**src/rtl/mmio_console_if.sv**
```systemverilog
// rtl/mmio_console_if.sv - data-side request/response bus between the core and mmio_console
// Request fields mirror memory_io_req, response fields mirror memory_io_rsp.
interface mmio_console_if;
  logic        req_valid;
  logic [31:0] req_addr;
  logic [31:0] req_data;
  logic [3:0]  req_do_read;
  logic [3:0]  req_do_write;
  logic [7:0]  req_user_tag;

  logic        rsp_valid;
  logic [31:0] rsp_addr;
  logic [31:0] rsp_data;
  logic [7:0]  rsp_user_tag;

  modport master (
    output req_valid, req_addr, req_data, req_do_read, req_do_write, req_user_tag,
    input  rsp_valid, rsp_addr, rsp_data, rsp_user_tag
  );

  modport slave (
    input  req_valid, req_addr, req_data, req_do_read, req_do_write, req_user_tag,
    output rsp_valid, rsp_addr, rsp_data, rsp_user_tag
  );
endinterface

```
**src/rtl/mmio_console.sv**
```systemverilog
// rtl/mmio_console.sv - MMIO console/halt responder with TX FIFO, cycle counter and status
// Answers hits in a 256-byte window one cycle later; halt waits for the TX FIFO to drain.
module mmio_console #(
  parameter logic [31:0] BASE_ADDR    = 32'h0002_FF00,
  parameter int          FIFO_DEPTH   = 16,
  parameter bit          RSP_ON_WRITE = 1'b1
) (
  input  logic          clk,
  input  logic          reset,
  mmio_console_if.slave bus,
  output logic          tx_valid,
  output logic [7:0]    tx_data,
  input  logic          tx_ready,
  output logic          halt
);
  localparam int PTR_W = $clog2(FIFO_DEPTH);
  localparam int CNT_W = PTR_W + 1;
  localparam logic [CNT_W-1:0] CNT_FULL = CNT_W'(FIFO_DEPTH);

  localparam logic [7:0] OFF_STATUS   = 8'hEC;
  localparam logic [7:0] OFF_CYCLE_LO = 8'hF0;
  localparam logic [7:0] OFF_CYCLE_HI = 8'hF4;
  localparam logic [7:0] OFF_TX       = 8'hF8;
  localparam logic [7:0] OFF_HALT     = 8'hFC;

  typedef enum logic [1:0] {
    ST_RUN    = 2'd0,
    ST_DRAIN  = 2'd1,
    ST_HALTED = 2'd2
  } state_e;

  state_e             state_q;
  logic               halt_q;

  logic [7:0]         mem_q [FIFO_DEPTH];
  logic [PTR_W-1:0]   rd_ptr_q, rd_ptr_d;
  logic [PTR_W-1:0]   wr_ptr_q, wr_ptr_d;
  logic [CNT_W-1:0]   count_q, count_d;
  logic [7:0]         drop_cnt_q, drop_cnt_d;
  logic [63:0]        cycle_q, cycle_d;
  logic [31:0]        hi_shadow_q, hi_shadow_d;

  logic               rsp_valid_q;
  logic [31:0]        rsp_addr_q;
  logic [31:0]        rsp_data_q;
  logic [7:0]         rsp_tag_q;

  logic               hit;
  logic               is_write;
  logic               rsp_fire;
  logic [7:0]         offset;
  logic               fifo_empty;
  logic               fifo_full;
  logic               pop;
  logic               push_req;
  logic               push;
  logic               drop;
  logic               halt_wr;
  logic               lo_rd;
  logic [31:0]        rd_data;
  logic               unused_req_bits;

  assign unused_req_bits = ^bus.req_data[31:8];

  // Request decode; a request with both read and write strobes counts as a write.
  always_comb begin
    hit      = bus.req_valid
               && (bus.req_addr[31:8] == BASE_ADDR[31:8])
               && ((bus.req_do_read != 4'b0) || (bus.req_do_write != 4'b0));
    is_write = (bus.req_do_write != 4'b0);
    offset   = bus.req_addr[7:0];
    rsp_fire = hit && (!is_write || RSP_ON_WRITE);
    halt_wr  = hit && is_write && (offset == OFF_HALT);
    lo_rd    = hit && !is_write && (offset == OFF_CYCLE_LO);
    push_req = hit && is_write && (offset == OFF_TX) && bus.req_do_write[0];
  end

  // A pop frees the slot in the same edge, so a push against a full FIFO
  // that is also draining this cycle is kept rather than dropped.
  always_comb begin
    fifo_empty = (count_q == '0);
    fifo_full  = (count_q == CNT_FULL);
    pop        = !fifo_empty && tx_ready;
    push       = push_req && (!fifo_full || pop);
    drop       = push_req && !push;

    rd_ptr_d   = rd_ptr_q + PTR_W'(pop);
    wr_ptr_d   = wr_ptr_q + PTR_W'(push);
    count_d    = count_q + CNT_W'(push) - CNT_W'(pop);

    drop_cnt_d = drop_cnt_q;
    if (drop && (drop_cnt_q != 8'hFF)) begin
      drop_cnt_d = drop_cnt_q + 8'd1;
    end

    cycle_d     = halt_q ? cycle_q : cycle_q + 64'd1;
    hi_shadow_d = lo_rd ? cycle_q[63:32] : hi_shadow_q;
  end

  // Read data is sampled from pre-update state.
  always_comb begin
    rd_data = 32'h0;
    case (offset)
      OFF_TX:       rd_data = {{(32 - CNT_W){1'b0}}, count_q};
      OFF_HALT:     rd_data = {31'h0, (state_q != ST_RUN)};
      OFF_CYCLE_LO: rd_data = cycle_q[31:0];
      OFF_CYCLE_HI: rd_data = hi_shadow_q;
      OFF_STATUS:   rd_data = {16'h0, drop_cnt_q, 6'h0, fifo_empty, fifo_full};
      default:      rd_data = 32'h0;
    endcase
  end

  always_ff @(posedge clk) begin
    if (push) begin
      mem_q[wr_ptr_q] <= bus.req_data[7:0];
    end
  end

  always_ff @(posedge clk) begin
    if (reset) begin
      rd_ptr_q    <= '0;
      wr_ptr_q    <= '0;
      count_q     <= '0;
      drop_cnt_q  <= 8'h0;
      cycle_q     <= 64'h0;
      hi_shadow_q <= 32'h0;
    end else begin
      rd_ptr_q    <= rd_ptr_d;
      wr_ptr_q    <= wr_ptr_d;
      count_q     <= count_d;
      drop_cnt_q  <= drop_cnt_d;
      cycle_q     <= cycle_d;
      hi_shadow_q <= hi_shadow_d;
    end
  end

  // Halt sequencing: halt only once the request is seen and the FIFO is empty after this edge.
  always_ff @(posedge clk) begin
    if (reset) begin
      state_q <= ST_RUN;
      halt_q  <= 1'b0;
    end else begin
      case (state_q)
        ST_RUN: begin
          if (halt_wr) begin
            if (count_d == '0) begin
              state_q <= ST_HALTED;
              halt_q  <= 1'b1;
            end else begin
              state_q <= ST_DRAIN;
            end
          end
        end
        ST_DRAIN: begin
          if (count_d == '0) begin
            state_q <= ST_HALTED;
            halt_q  <= 1'b1;
          end
        end
        ST_HALTED: begin
          halt_q <= 1'b1;
        end
        default: begin
          state_q <= ST_RUN;
          halt_q  <= 1'b0;
        end
      endcase
    end
  end

  always_ff @(posedge clk) begin
    if (reset) begin
      rsp_valid_q <= 1'b0;
      rsp_addr_q  <= 32'h0;
      rsp_data_q  <= 32'h0;
      rsp_tag_q   <= 8'h0;
    end else begin
      rsp_valid_q <= rsp_fire;
      if (rsp_fire) begin
        rsp_addr_q <= bus.req_addr;
        rsp_tag_q  <= bus.req_user_tag;
        rsp_data_q <= is_write ? 32'h0 : rd_data;
      end
    end
  end

  assign bus.rsp_valid    = rsp_valid_q;
  assign bus.rsp_addr     = rsp_addr_q;
  assign bus.rsp_data     = rsp_data_q;
  assign bus.rsp_user_tag = rsp_tag_q;

  assign tx_valid = !fifo_empty;
  assign tx_data  = fifo_empty ? 8'h00 : mem_q[rd_ptr_q];
  assign halt     = halt_q;
endmodule
```
**src/flat_wrapper.sv**
```systemverilog
// flat-port wrapper written by rule: the top's interface ports become plain ports
module mmio_console_flat 
#(
  parameter logic [31:0] BASE_ADDR    = 32'h0002_FF00,
  parameter int          FIFO_DEPTH   = 16,
  parameter bit          RSP_ON_WRITE = 1'b1
)
  (clk, reset, tx_valid, tx_data, tx_ready, halt, bus_req_valid, bus_req_addr, bus_req_data, bus_req_do_read, bus_req_do_write, bus_req_user_tag, bus_rsp_valid, bus_rsp_addr, bus_rsp_data, bus_rsp_user_tag);
  mmio_console_if bus_i ();
  input  logic clk;
  input  logic reset;
  output logic tx_valid;
  output logic [7:0] tx_data;
  input  logic tx_ready;
  output logic halt;
  input wire logic [$bits(bus_i.req_valid)-1:0] bus_req_valid;
  input wire logic [$bits(bus_i.req_addr)-1:0] bus_req_addr;
  input wire logic [$bits(bus_i.req_data)-1:0] bus_req_data;
  input wire logic [$bits(bus_i.req_do_read)-1:0] bus_req_do_read;
  input wire logic [$bits(bus_i.req_do_write)-1:0] bus_req_do_write;
  input wire logic [$bits(bus_i.req_user_tag)-1:0] bus_req_user_tag;
  output wire logic [$bits(bus_i.rsp_valid)-1:0] bus_rsp_valid;
  output wire logic [$bits(bus_i.rsp_addr)-1:0] bus_rsp_addr;
  output wire logic [$bits(bus_i.rsp_data)-1:0] bus_rsp_data;
  output wire logic [$bits(bus_i.rsp_user_tag)-1:0] bus_rsp_user_tag;
  assign bus_i.req_valid = bus_req_valid;
  assign bus_i.req_addr = bus_req_addr;
  assign bus_i.req_data = bus_req_data;
  assign bus_i.req_do_read = bus_req_do_read;
  assign bus_i.req_do_write = bus_req_do_write;
  assign bus_i.req_user_tag = bus_req_user_tag;
  assign bus_rsp_valid = bus_i.rsp_valid;
  assign bus_rsp_addr = bus_i.rsp_addr;
  assign bus_rsp_data = bus_i.rsp_data;
  assign bus_rsp_user_tag = bus_i.rsp_user_tag;
  mmio_console #(.BASE_ADDR(BASE_ADDR), .FIFO_DEPTH(FIFO_DEPTH), .RSP_ON_WRITE(RSP_ON_WRITE)) u_core (.clk(clk), .reset(reset), .bus(bus_i), .tx_valid(tx_valid), .tx_data(tx_data), .tx_ready(tx_ready), .halt(halt));
endmodule
```
**config.mk**
```make
export PLATFORM = ihp-sg13g2
export DESIGN_NAME = mmio_console_flat
export DESIGN_NICKNAME = d
export VERILOG_FILES = /design/src/rtl/mmio_console_if.sv /design/src/rtl/mmio_console.sv /design/src/flat_wrapper.sv
export SDC_FILE = /design/constraint.sdc
export NUM_CORES = 1
export LEC_CHECK = 0
export ABC_AREA = 1
export BUFFER_PORTS_ARGS = -buffer_cell sg13g2_buf_1
export CAP_MARGIN = 15
export CORE_MARGIN = 17
export CORE_UTILIZATION = 59
export CTS_CLUSTER_SIZE = 4
export DETAILED_ROUTE_END_ITERATION = 10
export HOLD_SLACK_MARGIN = 0.03
export PLACE_DENSITY = 0.94
export SYNTH_ARGS = -nofsm -noshare
export SYNTH_HDL_FRONTEND = slang
export SYNTH_SLANG_ARGS = --single-unit
```
**constraint.sdc**
```tcl
create_clock -name clk -period 2.2 [get_ports clk]
set_input_delay 0.11 -clock clk [delete_from_list [all_inputs] [get_ports clk]]
set_output_delay 0.11 -clock clk [all_outputs]
set_load 0.02 [all_outputs]
```
==> impl_metrics.csv, run 1 <==
group,metric,value,unit
status,status,"complete, but fails checks",
status,violations,"max-fanout violations, negative setup slack",
cells_and_area,fin_util,79.7,%
cells_and_area,layout-drive-gt1-share,8.19,%
min_path,hold-path-endpoint,"u_core.mem_q[1][7]",
cts,cts_tree,"done",
worst_setup_path,crit_type,"flop to flop",
sta,drv_fanout,1,
sta,fmax,436,MHz
sta,final.setup.worst_slack,-0.0920,ns
sta,min_period,2.29,ns
placed_design,dpl.hpwl,43100,um
cts,cts_root_buf,"buf_8",
synth,yosys.area.top_type,"dfrbpq_1",
synth,yosysSeqAreaShare,56.0,%
floorplan,core_area,0.0468,mm2
synth,synthCells,1780,
worst_setup_path,startpoint_type,"flop",
cts,path_clk_slew,0.02,ns
synth,yosysMostFrequentCell,"dfrbpq_1",
worst_setup_path,worst_r2r_startpoint,"u_core.cycle_q[15]",
floorplan,ios,167,
routing,wl_per_cell,37.6,um
routing,wl_metal3,33000,um
power,power.density,523,mW/mm2
synth,synth_commonest_cells,"dfrbpq_1, o21ai_1, nand2_1",
floorplan,rows,57,
min_path,worstHoldPathType,"input pin to flop",
sta,drv_slew,0,
power,p_leak,980,nW
cells_and_area,fin_nets,2511,
grt,grt_pass1_wl,126000,um
synth,synth_area_per_cell,15.8,um2
sta,slew_headroom,73.4,%
cells_and_area,fillers,1334,
synth,netlist-cell-type-count,33,
placed_design,place_area,0.0316,mm2
cells_and_area,seq_area,0.0157,mm2
synth,synth_warnings,1,
cts,clock-sinks,321,
cells_and_area,antenna_cells,0,
sta,tightest_slew,0.667,ns
synth,synth.top_cells.by_area,"dfrbpq_1, o21ai_1, nand2_1",
floorplan,chipWidth,252,um
routing,firstDrtPassIters,5,
floorplan,dieArea,0.0635,mm2
sta,holdWs,0.0521,ns
synth,synth_top_area_share,56.0,%
power,ir_drop,10.2,mV
cts,h-tree-depth,4,
routing,num_vias,17900,
worst_setup_path,crit_fanout,6,
worst_setup_path,required,2.48,ns
grt,antenna_found_initial,0,
cts,clock_path_buffers,3,
cts,cts_buffers,98,
grt,grt_max_degree,17,
routing,routed_wl,91900,um
grt,grt_pass1_vias,16000,
synth,synth-main-ff-cell,"dfrbpq_1",
floorplan,nWellTaps,0,
cells_and_area,stdcell_area,0.0373,mm2
sta,finalHoldViolations,0,
sta,min_period_over_period,104,%
sta,finClkSkew,0.0131,ns
sta,finalSetupViolCount,7,
job,cap_violations,0,
cells_and_area,multi_input_area,0.0102,mm2
placed_design,io_buffers,142,
min_path,min-delay-start,"bus_req_data[7]",
cts,clock_latency,0.41,ns
worst_setup_path,endpoint_kind,"flop",
grt,overflow,0,
floorplan,die_h,252,um
routing,metal2_length,39800,um
grt,grt_usage,17.1,%
worst_setup_path,crit_arrival,2.57,ns
routing,dr_wl_metal4,18700,um
routing,via_per_inst,7.32,
cells_and_area,area_delta_synth_final,33.1,%
floorplan,start_util,59.9,%
min_path,hold_depth,3,
routing,drc_errors,0,
synth,synth_area,0.0281,mm2
worst_setup_path,r2r_cells,14,
synth,ys_seq_elements,321,
worst_setup_path,regToRegSetupSlack,-0.09,ns
placed_design,place.gp.congestion,0.590,
routing,drt_iter0_markers,2394,
routing,drtAntennaViolNets,0,
worst_setup_path,r2r_end,"u_core.cycle_q[48]",
sequential cells by signal, indices dropped and copies added, names as in the netlist, 2 cells and up:
name                     flops
u_core.bus.rsp_user_tag      8
u_core.state_q               2
u_core.rd_ptr_q              4
u_core.cycle_q              64
u_core.wr_ptr_q              4
u_core.hi_shadow_q          32
u_core.bus.rsp_data         32
u_core.count_q               5
u_core.bus.rsp_addr         32
u_core.mem_q               128
u_core.drop_cnt_q            8
kinds of logic (layout without fill, tap and decap cells):
kind of cell    after synthesis  count (layout)  synth area share (%)
flops                       321             321                  56.0
other cells                   1             321                0.0259
buf+inv                     319             661                  7.57
xor+xnor                      7               7                 0.362
compound gates              520             520                  17.3
simple gates                612             612                  18.7
power breakdown:
part	internal [W]	switching, W	total, W
combinational	0.000339	0.000947	0.00129
sequential	0.00798	0.0000598	0.00804
clock	0.00739	0.00282	0.0102
total	0.0157	0.00382	0.0195
metal layers:
layer | global-route usage [%] | up-vias | share of wire [%]
Metal5 | 0 | - | 0.53
Metal2 | 45.0 | 8298 | 43
Metal4 | 5.18 | 113 | 20
Metal1 | - | 7216 | -
Metal3 | 21.7 | 2258 | 36
worst max path at each step:
stage                                   from                   to  slack (ns)  cells past startpoint
after floorplan           u_core.cycle_q[13]   u_core.cycle_q[63]        0.64                     13
after global placement       bus_req_addr[5]  u_core.mem_q[13][6]        0.33                     11
after detailed placement     bus_req_addr[5]  u_core.mem_q[13][3]        0.27                     11
after CTS                 u_core.rd_ptr_q[2]           tx_data[0]        0.02                     10
after global routing      u_core.cycle_q[15]   u_core.cycle_q[48]       -0.18                     14
final                     u_core.cycle_q[15]   u_core.cycle_q[48]       -0.09                     14
layout by cell type, fill, tap and decap left out, types with 13 or more instances in the layout:
master         count
buf_16           112
and3_1            25
buf_1            295
nor2_1           114
nand2_1          214
a21oi_1          168
buf_2             13
o21ai_1          298
nand3_1          104
dlygate4sd3_1     24
nor3_1            60
inv_1            198
nand2_2           25
a21o_1            18
dfrbpq_1         320
nor2_2            15
tiehi            321
a22oi_1           36
repair_timing:
item,in CTS,in global routing
resized for setup,3,10
setup buffers,0,19
hold endpoints to repair,29,0
hold buffers,24,0
setup endpoints to repair,4,36
gates cloned,0,0
pin swaps,0,5
critical path: stages, from the launching register on:
cell and delay, ns:
dfrbpq_1 0.30, nand3_1 0.14, buf_4 0.11, nor2_2 0.06, nor2b_2 0.13, nand2_2 0.09, nor2_2 0.08, nand2b_1 0.18
nor3_2 0.20, nand3_1 0.21, nor3_2 0.25, nand3_1 0.19, nand2_1 0.08, nand2_1 0.05, nor2_1 0.07
stage by stage:
stage | power (W) | TNS [ns] | instances | setup slack [ns]
2_1_floorplan | 0.00878 | 0 | 2100 | 0.643
4_1_cts | 0.0192 | 0 | 2423 | 0.0220
3_5_place_dp | 0.00906 | 0 | 2284 | 0.269
6_report | 0.0195 | -0.223 | 2442 | -0.0920
5_1_grt | 0.0198 | -0.840 | 2442 | -0.181
3_3_place_gp | 0.00902 | 0 | 2284 | 0.333
layout make-up:
cell class                 count  area share, %
multi-input combinational   1139           27.3
inverter                     203           3.00
timing repair buffer         343           7.60
clock inverter                 2         0.0340
sequential                   321           42.1
clock buffer                 113           13.7
tie                          321           6.24
No activity file was read; power rests on OpenSTA's default activity.
==> inputs of run 2 (changes only) <==
Settings changed: ABC_AREA 1 to default, PLACE_DENSITY 0.94 to 0.93.
==> run 2 against run 1 <==
The flow finishes with violations (max-fanout violations). Global-route usage decreased by 2.6 points. Count of clock-buffer cells in the layout unchanged. Register-to-register slack better by 0.12 ns. Fmax is 5.6% higher. Critical path type unchanged. Largest cell class unchanged. Highest routed layer unchanged.
==> impl_metrics.csv, run 2 <==
group,metric,value,unit
cts,path_clk_slew,0.02,ns
min_path,worstHoldPathType,"input pin to flop",
floorplan,chipWidth,254,um
placed_design,dpl.hpwl,40600,um
floorplan,start_util,60.3,%
routing,firstDrtPassIters,5,
synth,ys_seq_elements,321,
job,cap_violations,0,
cts,cts_root_buf,"buf_8",
cells_and_area,antenna_cells,0,
synth,synth_top_area_share,55.3,%
sta,fmax,461,MHz
synth,synth_area_per_cell,20.1,um2
status,violations,"max-fanout violations",
worst_setup_path,startpoint_type,"flop",
synth,yosysMostFrequentCell,"dfrbpq_1",
sta,tns,0,ns
cells_and_area,layout_common_cells,"dfrbpq_1, tiehi, buf_1",
sta,min_period,2.17,ns
power,power.density,511,mW/mm2
status,status,"complete, but fails checks",
sta,finalHoldViolations,0,
worst_setup_path,required,2.46,ns
floorplan,rows,57,
worst_setup_path,crit_fanout,8,
floorplan,dieArea,0.0643,mm2
routing,drt_iter0_markers,1427,
routing,drtAntennaViolNets,0,
floorplan,nWellTaps,0,
cells_and_area,largest_reg_flops,128,
routing,routed_wl,72500,um
cts,clock-sinks,321,
synth,synthCells,1415,
grt,grt_pass1_vias,13300,
min_path,min-delay-start,"bus_req_data[2]",
grt,antenna_found_initial,0,
floorplan,die_h,254,um
routing,num_vias,14000,
grt,grt_max_degree,17,
synth,yosysSeqAreaShare,55.3,%
power,p_leak,996,nW
sta,drv_fanout,1,
worst_setup_path,regToRegSetupSlack,0.03,ns
cts,postCtsSetupBuffers,0,
worst_setup_path,worst_r2r_startpoint,"u_core.cycle_q[16]",
placed_design,dpl_worst_slack,0.279,ns
sta,rsz0062_at_grt,"yes",
cells_and_area,fin_nets,2085,
synth,synth_commonest_cells,"dfrbpq_1, nand2_1, mux2_1",
sta,finalSetupViolCount,0,
cts,h-tree-depth,4,
cts,clock_path_buffers,3,
floorplan,ios,167,
worst_setup_path,endpoint_kind,"flop",
synth,synth_area,0.0285,mm2
routing,drc_errors,0,
sta,finClkSkew,0.0153,ns
sta,min_period_over_period,98.6,%
cells_and_area,top_register,"u_core.mem_q",
cts,cts_tree,"done",
routing,wl_per_cell,36.0,um
synth,synth-main-ff-cell,"dfrbpq_1",
worst_setup_path,r2r_end,"u_core.cycle_q[49]",
grt,overflow,0,
cts,cts_buffers,98,
min_path,hold_depth,3,
placed_design,dp_cells,1880,
cells_and_area,area_delta_synth_final,29.6,%
placed_design,place_area,0.0314,mm2
sta,slew_headroom,79.6,%
power,ir_drop,14.7,mV
routing,via_per_inst,6.94,
cells_and_area,final_cells,2016,
worst_setup_path,crit_arrival,2.43,ns
synth,synth.top_cells.by_area,"dfrbpq_1, mux2_1, nand2_1",
floorplan,core_area,0.0472,mm2
grt,grt_pass1_wl,108000,um
cells_and_area,layout-drive-gt1-share,7.59,%
sta,final.setup.worst_slack,0.0304,ns
grt,grt_usage,14.5,%
placed_design,io_buffers,142,
synth,netlist-cell-type-count,40,
worst_setup_path,crit_type,"flop to flop",
placed_design,place.gp.congestion,0.501,
min_path,hold-path-endpoint,"u_core.mem_q[5][2]",
worst_setup_path,r2r_cells,6,
cells_and_area,largest_registers,"u_core.mem_q (128), u_core.cycle_q (64)",
synth,yosys.area.top_type,"dfrbpq_1",
synth,synth_warnings,1,
cts,clock_latency,0.41,ns
cells_and_area,stdcell_area,0.0369,mm2
sta,tightest_slew,0.511,ns
sta,drv_slew,0,
cells_and_area,fin_util,78.2,%
run 2: changes by cell type after synthesis, sizes merged, moves of 26 or more:
cell,change
o21ai,-276
inv,-165
mux2,+142
a21oi,-87
nand3,-78
nand2,-47
mux4,+36
xnor2,+36
nor3,-35
nor4,+31
and2,+26
run 2: area by class of cell:
class                   count  area, um2
clock buffers             113       5100
clock inverters             2       12.7
fillers                  1465      10300
inverters                  38        207
multi-input cells         923      11100
flip-flops and latches    321      15700
tie cells                 321       2330
repair buffers            298       2380
run 2: cell families after synthesis:
kind of cell | after synthesis | synth area share [%]
compound gates | 151 | 5.24
other cells | 1 | 0.0255
xor+xnor | 62 | 3.16
mux | 178 | 13.9
flops | 321 | 55.3
simple gates | 532 | 16.8
buf+inv | 170 | 5.61
run 2: power breakdown:
part	internal [W]	switching, W
clock	0.00739	0.00267
combinational	0.000307	0.000447
sequential	0.00797	0.0000514
total	0.0157	0.00317
run 2: worst max-delay path by stage:
stage / slack, ns / endpoint / from / cells after the start
after detailed placement: 0.28 / u_core.mem_q[13][3] / bus_req_addr[1] / 10
after CTS: 0.08 / tx_data[1] / u_core.rd_ptr_q[2] / 7
after global placement: 0.36 / u_core.mem_q[13][1] / bus_req_addr[1] / 10
after floorplan: 0.76 / u_core.cycle_q[44] / u_core.halt / 9
final: 0.03 / u_core.cycle_q[49] / u_core.cycle_q[16] / 6
after global routing: -0.02 / u_core.cycle_q[49] / u_core.cycle_q[16] / 6
run 2: per-layer routing:
metal   global-route usage [%]  routed length (um)
Metal2                    40.6               37700
Metal3                    18.0               25900
Metal4                    2.42                8840
Metal5                       0                  52
run 2: stage by stage:
step	hold slack (ns)	power, W
2_1_floorplan	0.216	0.00856
3_3_place_gp	0.262	0.00871
3_5_place_dp	0.263	0.00874
4_1_cts	0.0460	0.0187
5_1_grt	0.0738	0.0191
6_report	0.0831	0.0188
run 2: timing repair:
item	CTS	global route
endpoints found under the setup margin	0	4
hold buffers	21	0
gates resized for setup	0	1
hold endpoints to repair	29	0
run 2: worst max-delay path, stage by stage, from the launching register on:
cell and delay [ns]:
dfrbpq_1 0.28, nand4_1 0.24, nor3_2 0.32, nand3_1 0.50, nor4_2 0.37, nand3_1 0.18
a21oi_1 0.13
